File: src/rtl/regset_wb_arbiter.sv
// Writeback arbiter for the register set's single write port: grants one of two
// requesters per cycle and presents the winning write one cycle later.
module regset_wb_arbiter #(
  parameter int DW        = 32,
  parameter int AW        = 5,
  parameter int PRIO_MODE = 0
) (
  input  logic          CLK,
  input  logic          RES,
  input  logic          hold,
  input  logic          flush,
  input  logic          req0_valid,
  input  logic [AW-1:0] req0_addr,
  input  logic [DW-1:0] req0_data,
  output logic          req0_ready,
  input  logic          req1_valid,
  input  logic [AW-1:0] req1_addr,
  input  logic [DW-1:0] req1_data,
  output logic          req1_ready,
  output logic [DW-1:0] D,
  output logic [AW-1:0] A_D,
  output logic          write_enable,
  output logic          wb_busy,
  output logic [15:0]   grant_cnt0,
  output logic [15:0]   grant_cnt1
);

  logic          r_last_grant;
  logic [DW-1:0] r_d;
  logic [AW-1:0] r_ad;
  logic          r_we;
  logic [15:0]   r_cnt0;
  logic [15:0]   r_cnt1;

  logic          w_gnt0;
  logic          w_gnt1;
  logic          w_xfer;
  logic [AW-1:0] w_addr;
  logic [DW-1:0] w_data;

  // r_last_grant=1 means req1 won last, so req0 wins the next contested cycle
  always_comb begin
    w_gnt0 = 1'b0;
    w_gnt1 = 1'b0;
    if (!hold) begin
      if (req0_valid && (PRIO_MODE != 0 || !req1_valid || r_last_grant))
        w_gnt0 = 1'b1;
      else if (req1_valid)
        w_gnt1 = 1'b1;
    end
  end

  assign w_xfer = w_gnt0 | w_gnt1;
  assign w_addr = w_gnt1 ? req1_addr : req0_addr;
  assign w_data = w_gnt1 ? req1_data : req0_data;

  always_ff @(posedge CLK or negedge RES) begin
    if (!RES) begin
      r_last_grant <= 1'b1;
      r_d          <= '0;
      r_ad         <= '0;
      r_we         <= 1'b0;
      r_cnt0       <= '0;
      r_cnt1       <= '0;
    end else begin
      if (w_xfer) begin
        r_d          <= w_data;
        r_ad         <= w_addr;
        r_last_grant <= w_gnt1;
      end
      // r0 is hardwired, so address-0 writes are accepted but never strobed
      r_we <= w_xfer && (w_addr != '0) && !flush;
      if (w_gnt0 && r_cnt0 != '1)
        r_cnt0 <= r_cnt0 + 16'd1;
      if (w_gnt1 && r_cnt1 != '1)
        r_cnt1 <= r_cnt1 + 16'd1;
    end
  end

  assign req0_ready   = w_gnt0;
  assign req1_ready   = w_gnt1;
  assign D            = r_d;
  assign A_D          = r_ad;
  assign write_enable = r_we;
  assign wb_busy      = r_we;
  assign grant_cnt0   = r_cnt0;
  assign grant_cnt1   = r_cnt1;

endmodule

File: config.mk
export PLATFORM = asap7
export DESIGN_NAME = regset_wb_arbiter
export DESIGN_NICKNAME = d
export VERILOG_FILES = /design/src/rtl/regset_wb_arbiter.sv
export SDC_FILE = /design/constraint.sdc
export NUM_CORES = 1
export LEC_CHECK = 0
export ABC_AREA = 1
export BUFFER_PORTS_ARGS = -buffer_cell BUFx4_ASAP7_75t_R
export CAP_MARGIN = 40
export CORE_ASPECT_RATIO = 1.2
export CORE_UTILIZATION = 44
export CORNER = WC
export CTS_CLUSTER_SIZE = 16
export DETAILED_ROUTE_END_ITERATION = 6
export PLACE_DENSITY_LB_ADDON = 0.15
export SLEW_MARGIN = 5
export SYNTH_ARGS = -nofsm -noshare
export SYNTH_HDL_FRONTEND = slang
export SYNTH_SLANG_ARGS = --single-unit
export TNS_END_PERCENT = 1
File: constraint.sdc
# times in ps, capacitances in fF
create_clock -name CLK -period 810 [get_ports CLK]
set_input_delay 162 -clock CLK [delete_from_list [all_inputs] [get_ports CLK]]
set_output_delay 162 -clock CLK [all_outputs]
set_load 1 [all_outputs]
; After elaboration in Yosys (flattened, before gate mapping)
; Cells that the tools add are included.
[op_classes]
n_addsub = 2
eq_ne = 2
muxes = 7
bitwise_logic = 1
reduce_logical = 9
[ops]
columns = operator, count
row1 = $add A16 B1 Y16 const B, 2
row2 = $mux W32, 1
row3 = $ne A16 B16 Y1 const B, 2
row4 = $logic_and A1 B1 Y1, 5
row5 = $mux W1, 5
row6 = $mux W5, 1
row7 = $reduce_bool A5 Y1, 1
row8 = $logic_not A1 Y1, 2
row9 = $logic_or A1 B1 Y1, 1
row10 = $or A1 B1 Y1, 1
[word_totals]
regBits = 71
input_bits = 80
elab_cells = 27

; Logic depth before layout (Yosys ltp)
; Gate-level depths: netlist (run 1).
[depth]
depth_word = 9
mapped_depth = 9

; Least setup slack after synthesis (run 1)
; OpenSTA, ideal clock, no wires.
[synth_path]
path_type = input to output
startpoint = input req0_valid
endpoint = output req0_ready
arrival_ps = 368.2
path_slack_ps = 279.8
cell_stages = 6
n_path_buf = 3
path_cell_list = INVx1 > AO21x1 > BUFx3 > NOR2x2 > BUFx3 > BUFx4f
[synth_via]
elab_chain_cells = 3
[synth_rtl]
columns = item, line
row1 = "start, declared", 12  ; input logic req0_valid,
row2 = $logic_and A1 B1 Y1, 46  ; if (req0_valid && (PRIO_MODE != 0 || !req1_valid || r_last_grant))
row3 = $mux W1, 46
row4 = $mux W1, 45  ; if (!hold) begin
row5 = "end, declared", 15  ; output logic req0_ready,
; Every way passes these cells.

; Final worst setup path (run 1)
[layout_path]
startpoint = register r_last_grant
endpoint = output req0_ready
[layout_via]
elab_chain_cells = 4
[layout_rtl]
columns = item, line
row1 = "start, declared", 28  ; logic r_last_grant;
row2 = "start signal, assigned", 69  ; r_last_grant <= w_gnt1;
row3 = $logic_or A1 B1 Y1, 46
row4 = $logic_and A1 B1 Y1, 46
row5 = $mux W1, 46
row6 = $mux W1, 45
; Every way passes these cells.

==> flow_metrics.env, run 1 <==
export IMPL_ctsHoldBuffers=0
export IMPL_finClkSkew_ps=6.609
export IMPL_drtPass1Iterations=7
export IMPL_mostFrequentLayoutCell="BUFx4"
export IMPL_yosys_warnings=1
export IMPL_worstSetupPathType="flip-flop to output port"
export IMPL_p_leak_nw=868.3
export IMPL_port_buffers=152
export IMPL_cts_path_max_buffers=2
export IMPL_setup_ws_ps=239.9
export IMPL_area_growth_pct=36.96
export IMPL_n_antenna_cell=0
export IMPL_gr_total_overflow=0
export IMPL_hp_class="flip-flop to flip-flop"
export IMPL_worstRegToRegCells=8
export IMPL_drc=0
export IMPL_core_area_sq_um=131.5
export IMPL_slew_headroom_pct=16.72
export IMPL_die_x_um=12.61
export IMPL_die_y_um=14.73
export IMPL_routed_wl_um=1360
export IMPL_ys_seq_area_share_pct=45.28
export IMPL_worst_ep_arrival_time_ps=408
export IMPL_syn_area_sq_um=59.44
export IMPL_nNetsFinal=709
export IMPL_cts_tree="done"
export IMPL_vias=4491
export IMPL_gp_congestion=0.5130
export IMPL_fin_setup_tns_ps=0
export IMPL_grt_max_degree=72
export IMPL_min_path_cells=1
export IMPL_synth_seq_cells=71
export IMPL_period_needed_ps=570.1
export IMPL_pin_count=153
export IMPL_clk_pin_slew_worst_paths_ps=32
export IMPL_synthTopCellsByArea="DFFASRHQNx1 (45%), AO221x1 (7.8%), AND3x1 (6.0%), INVx1 (5.6%), XOR2x2 (5.4%)"
export IMPL_setup_violations=0
export IMPL_grt_util_all_layers_pct=9.030
export IMPL_peakVddDrop_mv=1.256
export IMPL_grt_pass1_wl_um=2141
export IMPL_clock_sinks=71
export IMPL_grt_pass1_vias=4315
export IMPL_dr_wl_m3_um=628
export IMPL_powerDensity_nw_per_um2=3236
export IMPL_reg2reg_setup_slack_ps=241
export IMPL_layout_common_cells="BUFx4 (161), INVx1 (76), DFFASRHQNx1 (71), TIEHIx1 (71), AND3x1 (41)"
export IMPL_finalMaxSlewViolations=0
export IMPL_ant_nets=0
export IMPL_start_util_pct=45.22
export IMPL_synth_top_area_share_pct=45.28
export IMPL_power_total_mw=0.2635
export IMPL_wl_m2_um=509
export IMPL_async_flop_share_pct=100.0
export IMPL_synthDistinctLibCells=27
export IMPL_design_die_area_sq_um=185.8
export IMPL_viasPerCell=6.186
export IMPL_max_cap_viol_count=0
export IMPL_rsz0062_at_grt="false"
export IMPL_numCtsBuffers=9
export IMPL_fin_area_sq_um=81.41
export IMPL_synth_area_per_cell_sq_um=0.1446
export IMPL_hold_viol=0
export IMPL_post_cts_resized=0
export IMPL_required_ps=648
export IMPL_routedWlPerCell_um=1.873
export IMPL_worstMarginPinSlew_ps=266.5
export IMPL_layout_worst_path_cycle_share_pct=70.38
export IMPL_synthFlopType="DFFASRHQNx1"
export IMPL_status="completed"
export IMPL_initialDrtViolationCount=91
export IMPL_wl_m4_um=121
export IMPL_hpwl_um=1044
export IMPL_end_kind="output port"
export IMPL_fmax_mhz=1754
export IMPL_worstSetupStartpointType="flip-flop"
export IMPL_htreeDepth=3
export IMPL_placed_cell_area_sq_um=79.42
export IMPL_drive_gt1_share_pct=36.91
export IMPL_synth_cells=411
export IMPL_pre_cts_slack_ps=192.4
export IMPL_cts_root_buf="BUFx4"
export IMPL_crit_fanout=24
export IMPL_clk_insertion_delay_late_ps=92
export IMPL_post_cts_setup_buffers=0
export IMPL_yosysTopAreaCell="DFFASRHQNx1"
export IMPL_rows=46
[area by class of cell]
type / instances / area, sq um
well taps: 92 / 2.683
tie cells: 71 / 3.106
multi-input cells: 234 / 27.00
inverters: 86 / 3.907
fillers: 728 / 50.04
flip-flops and latches: 71 / 26.91
repair buffers: 156 / 15.80
clock inverters: 1 / 0.07290
clock buffers: 15 / 1.925
[layer usage]
metal / vias to the layer above / global-route usage, %
M7: - / 0
M6: 0 / 0
M5: 2 / 4.913
M4: 89 / 2.259
M3: 285 / 17.09
M2: 2428 / 20.28
M1: 1687 / -
[Yosys cell counts (2+ instances only)]
library cell / count
NOR3x2: 2
AND3x1: 41
AO21x1: 15
AO221x1: 32
NAND3x2: 3
AOI21x1: 9
DFFASRHQNx1: 71
BUFx2: 14
INVx1: 76
NAND2x1: 34
NOR2x1: 24
INVx2: 10
BUFx3: 2
BUFx6f: 2
AND2x2: 9
XOR2x2: 20
NAND2x2: 7
NAND3x1: 3
NOR2x2: 6
OAI21x1: 24
[final timing paths]
path,start,endpoint
worst max-delay path,r_last_grant,req0_ready
worst min-delay path,grant_cnt1[15],grant_cnt1[15]
worst max register to register,grant_cnt1[0],grant_cnt1[6]
worst min register to register,grant_cnt1[15],grant_cnt1[15]
max in group asynchronous,RES,r_last_grant
min in group asynchronous,RES,D[6]
[critical path: stages (launching register included)]
cell	delay, ps
DFFASRHQNx1	103
AO21x2	69
NOR2x2	74
BUFx4	70
[stage by stage]
step	hold slack [ps]	utilization, %	cells
final	84.88	61.93	726
after global routing	87.10	61.93	726
after CTS	85.81	61.93	726
after detailed placement	85.88	60.41	710
after global placement	82.49	60.41	710
after floorplan	78.45	-	481
[kinds of logic after synthesis]
logic type	Yosys count	share of synthesized area (%)
XOR/XNOR	22	5.960
other	1	0.07358
flip-flops	71	45.28
AND/OR/NAND/NOR	132	22.88
buffers and inverters	105	9.272
AO/OA/AOI/OAI	80	16.53
[registers in the layout (all words and copies together), names as in the netlist]
| name | cells |
|---|---|
| grant_cnt1 | 16 |
| r_last_grant | 1 |
| A_D | 5 |
| grant_cnt0 | 16 |
| D | 32 |
| wb_busy | 1 |
[power breakdown]
| group | internal (mW) | switching, mW | leakage [nW] |
|---|---|---|---|
| sequential | 0.0874 | 0.0121 | 166 |
| clock | 0.0347 | 0.0278 | 35.2 |
| combinational | 0.0554 | 0.0453 | 667 |
| total | 0.177 | 0.0852 | 868 |
No activity file was read; power rests on OpenSTA's default activity.
==> run 2, diff against run 1 <==
==> constraint.sdc (replaced) <==
# times in ps, capacitances in fF
create_clock -name CLK -period 520 [get_ports CLK]
set_input_delay 104 -clock CLK [delete_from_list [all_inputs] [get_ports CLK]]
set_output_delay 104 -clock CLK [all_outputs]
set_load 1 [all_outputs]
==> run 2 against run 1 <==
Worst hold slack worse by 37 ps. Sequential cell count stayed put. Worst setup slack worse by 200 ps. Non-clock buffer count is 10 higher. Sequential share of layout area is 0.33 points lower. Global-route usage is 0.20 points higher. Via count is 1.2% higher. Power is 56% higher. Final cell count is 1.2% higher. Critical endpoint is now req1_ready.
==> flow_metrics.env, run 2 (synthesis gave the netlist of run 1 again) <==
export IMPL_status="completed"
export IMPL_rows=46
export IMPL_worst_path_dominant_cell_family="flip-flops"
export IMPL_ant_nets=0
export IMPL_design_die_area_sq_um=185.8
export IMPL_grt_pass1_vias=4464
export IMPL_layout_common_cells="BUFx4 (161), INVx1 (76), DFFASRHQNx1 (71), TIEHIx1 (71), AND3x1 (41)"
export IMPL_regArea_sq_um=26.91
export IMPL_finClkSkew_ps=6.341
export IMPL_reg2reg_setup_slack_ps=63
export IMPL_drtPass1Iterations=4
export IMPL_pin_count=153
export IMPL_peakVddDrop_mv=2.544
export IMPL_mostFrequentLayoutCell="BUFx4"
export IMPL_initialDrtViolationCount=75
export IMPL_start_util_pct=45.22
export IMPL_rsz0062_at_grt="false"
export IMPL_setup_violations=0
export IMPL_p_leak_nw=884.6
export IMPL_fmax_mhz=2076
export IMPL_fillers=739
export IMPL_dr_wl_m3_um=654
export IMPL_n_antenna_cell=0
export IMPL_worst_ep_arrival_time_ps=378
export IMPL_finalMaxSlewViolations=0
export IMPL_core_area_sq_um=131.5
export IMPL_hpwl_um=1082
export IMPL_worstSetupStartpointType="flip-flop"
export IMPL_grt_pass1_wl_um=2201
export IMPL_port_buffers=152
export IMPL_grt_util_all_layers_pct=9.233
export IMPL_routed_wl_um=1372
export IMPL_cpPeakStageDelay_ps=105
export IMPL_worstMarginPinSlew_ps=231.4
export IMPL_vias=4547
export IMPL_gp_congestion=0.5721
export IMPL_crit_fanout=6
export IMPL_layout_worst_path_cycle_share_pct=92.62
export IMPL_routedWlPerCell_um=1.867
export IMPL_cts_path_max_buffers=2
export IMPL_viasPerCell=6.186
export IMPL_powerDensity_nw_per_um2=4986
export IMPL_gr_total_overflow=0
export IMPL_hp_class="primary input to asynchronous set/reset pin"
export IMPL_htreeDepth=3
export IMPL_clk_pin_slew_worst_paths_ps=35
export IMPL_numCtsBuffers=9
export IMPL_drive_gt1_share_pct=37.79
export IMPL_cts_root_buf="BUFx4"
export IMPL_area_growth_pct=38.34
export IMPL_multi_input_area_sq_um=27.00
export IMPL_worstSetupPathType="flip-flop to output port"
export IMPL_nNetsFinal=719
export IMPL_slew_headroom_pct=27.67
export IMPL_cts_tree="done"
export IMPL_fin_setup_tns_ps=0
export IMPL_cp_num_buf_inv=2
export IMPL_wl_m4_um=140
export IMPL_wl_m2_um=501
export IMPL_crit_chain="AO21x2, NAND2x2, INVx2, BUFx4"
export IMPL_max_cap_viol_count=0
export IMPL_hold_viol=0
export IMPL_drc=0
export IMPL_largest_register_ffs=32
export IMPL_die_x_um=12.61
export IMPL_end_kind="output port"
export IMPL_pre_cts_slack_ps=42.40
export IMPL_die_y_um=14.73
export IMPL_period_needed_ps=481.6
export IMPL_slowest_stage="DFFASRHQNx1"
export IMPL_clock_sinks=71
export IMPL_setup_ws_ps=38.36
export IMPL_clk_insertion_delay_late_ps=90
export IMPL_required_ps=416
export IMPL_grt_max_degree=61
==> run 2: metrics by stage <==
| stage | util (%) | cell area (sq um) | hold slack [ps] | cells | power [mW] |
|---|---|---|---|---|---|
| global route | 62.56 | 82.23 | 44.78 | 735 | 0.4252 |
| global placement | 61.02 | 80.22 | 82.33 | 719 | 0.3153 |
| CTS | 62.56 | 82.23 | 47.94 | 735 | 0.4132 |
| finish | 62.56 | 82.23 | 48.24 | 735 | 0.4100 |
| floorplan | - | 62.50 | 61.16 | 481 | 0.2499 |
| detailed placement | 61.02 | 80.22 | 81.81 | 719 | 0.3175 |
==> run 2: worst reg2reg max path: stages, from the launching register on <==
cell	delay [ps]
DFFASRHQNx1	120
NOR2x2	52
NAND3x2	47
NOR3x2	44
NAND2x2	35
OAI21x1	22
BUFx5	55
XOR2x2	58
==> run 2: worst paths after layout <==
| check | start | to | depth (start not counted) |
|---|---|---|---|
| worst max-delay path | r_last_grant | req1_ready | 4 |
| worst max register to register | grant_cnt1[0] | grant_cnt1[0] | 7 |
| worst min register to register | grant_cnt1[15] | grant_cnt1[15] | 1 |
| min in group CLK | flush | wb_busy | 3 |
| max in group asynchronous | RES | D[9] | 2 |
| worst min-delay path | RES | D[6] | 1 |
==> run 2: layout make-up <==
class	instances	area share (%)
Sequential cell	71	32.73
Inverter	86	4.752
Tie cell	71	3.777
Clock buffer	14	2.252
Tap cell	92	3.262
Multi-Input combinational cell	234	32.84
Timing Repair Buffer	166	20.28
Clock inverter	1	0.1064
==> run 2: repair_timing <==
action | 4_1_cts | 5_1_grt
setup endpoints to repair | 1 | 0
gates resized for setup | 0 | 0
hold buffers | 0 | 0
setup buffers | 1 | 0
==> run 2: power by group <==
group	leakage, nW	internal, mW	switching (mW)
combinational	684	0.0873	0.0707
sequential	166	0.136	0.0189
clock	34.7	0.0528	0.0433
total	885	0.276	0.133
==> run 2: per-layer routing <==
layer / GRT usage [%] / up-vias / part of all wire, %
M7: 0 / - / 0
M6: 0 / 0 / 0
M5: 3.372 / 0 / 5.5
M4: 2.597 / 88 / 10
M3: 18.62 / 318 / 48
M2: 20.59 / 2435 / 37
M1: - / 1706 / -
==> run 3, diff against run 2 <==
--- a/config.mk
+++ b/config.mk
@@ -9,7 +9,7 @@
 export BUFFER_PORTS_ARGS = -buffer_cell BUFx4_ASAP7_75t_R
 export CAP_MARGIN = 40
 export CORE_ASPECT_RATIO = 1.2
-export CORE_UTILIZATION = 44
+export CORE_UTILIZATION = 47
 export CORNER = WC
 export CTS_CLUSTER_SIZE = 16
 export DETAILED_ROUTE_END_ITERATION = 6
==> run 3 against run 2 <==
Register-to-register slack lost 2 ps. Count of clock-buffer cells in the layout unchanged. Clock power down 11%.
==> flow_metrics.env, run 3 (synthesis gave the netlist of run 1 again) <==
export IMPL_fillers=705
export IMPL_period_needed_ps=472.9
export IMPL_max_cap_viol_count=0
export IMPL_hpwl_um=1046
export IMPL_grt_pass1_vias=4349
export IMPL_drc=0
export IMPL_gp_congestion=0.5896
export IMPL_worstSetupStartpointType="flip-flop"
export IMPL_largest_register_ffs=32
export IMPL_ctsHoldBuffers=0
export IMPL_reg2reg_setup_slack_ps=61
export IMPL_routed_wl_um=1342
export IMPL_dr_wl_m3_um=615
export IMPL_place_inst=714
export IMPL_wl_m2_um=477
export IMPL_start_util_pct=47.94
export IMPL_rsz0062_at_grt="false"
export IMPL_wl_m4_um=168
export IMPL_crit_fanout=14
export IMPL_utilization_pct=65.82
export IMPL_finalMaxSlewViolations=0
export IMPL_vias=4580
export IMPL_grt_pass1_wl_um=2131
export IMPL_post_cts_resized=0
export IMPL_n_antenna_cell=0
export IMPL_die_y_um=14.32
export IMPL_cts_path_max_buffers=2
export IMPL_instances_no_fill=730
export IMPL_ant_nets=0
export IMPL_drtPass1Iterations=4
export IMPL_mostFrequentLayoutCell="BUFx4"
export IMPL_grt_util_all_layers_pct=9.393
export IMPL_layout_worst_path_cycle_share_pct=90.95
export IMPL_slew_headroom_pct=31.66
export IMPL_status="completed"
export IMPL_htreeDepth=3
export IMPL_worstRegToRegCells=8
export IMPL_layout_common_cells="BUFx4 (161), INVx1 (76), DFFASRHQNx1 (71), TIEHIx1 (71), AND3x1 (41)"
export IMPL_core_area_sq_um=124.0
export IMPL_hold_viol=0
export IMPL_rows=45
export IMPL_pin_count=153
export IMPL_placed_cell_area_sq_um=79.93
export IMPL_required_ps=416
export IMPL_powerDensity_nw_per_um2=4880
export IMPL_crit_chain="AO21x2, NOR2x2, BUFx4"
export IMPL_reg2reg_from="grant_cnt1[0]"
export IMPL_design_die_area_sq_um=175.6
export IMPL_end_kind="output port"
export IMPL_area_growth_pct=37.31
export IMPL_viasPerCell=6.274
export IMPL_multi_input_area_sq_um=27.00
export IMPL_peakVddDrop_mv=1.718
export IMPL_regArea_sq_um=26.91
export IMPL_cts_tree="done"
export IMPL_clock_sinks=71
export IMPL_clk_insertion_delay_late_ps=91
export IMPL_fin_setup_tns_ps=0
export IMPL_worstSetupPathType="flip-flop to output port"
export IMPL_cts_root_buf="BUFx4"
export IMPL_grt_max_degree=57
export IMPL_post_cts_setup_buffers=0
export IMPL_fin_area_sq_um=81.62
export IMPL_clk_pin_slew_worst_paths_ps=34
export IMPL_numCtsBuffers=9
export IMPL_cpPeakStageDelay_ps=101
export IMPL_port_buffers=152
export IMPL_routedWlPerCell_um=1.838
export IMPL_die_x_um=12.27
export IMPL_r2r_end="grant_cnt1[6]"
export IMPL_hp_class="primary input to asynchronous set/reset pin"
export IMPL_worstMarginPinSlew_ps=218.7
export IMPL_worst_ep_arrival_time_ps=369
export IMPL_slowest_stage="DFFASRHQNx1"
export IMPL_nNetsFinal=715
export IMPL_gr_total_overflow=0
export IMPL_finClkSkew_ps=6.382
export IMPL_fmax_mhz=2114
export IMPL_setup_violations=0
export IMPL_drive_gt1_share_pct=37.50
export IMPL_p_leak_nw=871.8
export IMPL_initialDrtViolationCount=112
[run 3: stage by stage]
step           worst slack (ps)  hold WS, ps  power [mW]
6_report                  47.05        47.49      0.3983
2_1_floorplan             105.8        61.16      0.2499
3_5_place_dp              53.94        84.12      0.3165
5_1_grt                   30.31        46.89      0.4135
3_3_place_gp              60.59        81.91      0.3148
4_1_cts                   43.26        50.71      0.4008
[run 3: worst max-delay path by stage]
stage	from	end	slack, ps
after floorplan	req0_valid	req0_ready	106
after global placement	req0_valid	D[30]	61
after detailed placement	req0_valid	D[29]	54
after CTS	r_last_grant	req0_ready	43
after global routing	r_last_grant	req0_ready	30
final	r_last_grant	req0_ready	47
[run 3: routing by layer]
metal | up-vias | GRT usage [%] | share of wire, %
M4 | 87 | 2.426 | 13
M7 | - | 0 | 0
M5 | 0 | 4.425 | 6.0
M1 | 1700 | - | -
M2 | 2440 | 22.34 | 36
M6 | 0 | 0 | 0
M3 | 353 | 17.24 | 46
[run 3: worst max-delay path: cells and delay by family, from the launching register on]
| kind | cells | cell delay [ps] |
|---|---|---|
| buffers and inverters | 1 | 61 |
| AND/OR/NAND/NOR | 1 | 53 |
| AO/OA/AOI/OAI | 1 | 63 |
| flip-flops | 1 | 101 |
[run 3: final cells by class]
cell class	count	share of cell area, %
inverters	86	4.787
flip-flops and latches	71	32.98
tie cells	71	3.805
well taps	90	3.215
multi-input cells	234	33.08
repair buffers	162	20.06
clock inverters	2	0.1786
clock buffers	14	1.894
[run 3: report_power, final]
| group | switching [mW] | internal [mW] | total, mW |
|---|---|---|---|
| clock | 0.0428 | 0.0425 | 0.0853 |
| combinational | 0.0701 | 0.0868 | 0.158 |
| sequential | 0.0191 | 0.136 | 0.155 |
| total | 0.132 | 0.265 | 0.398 |
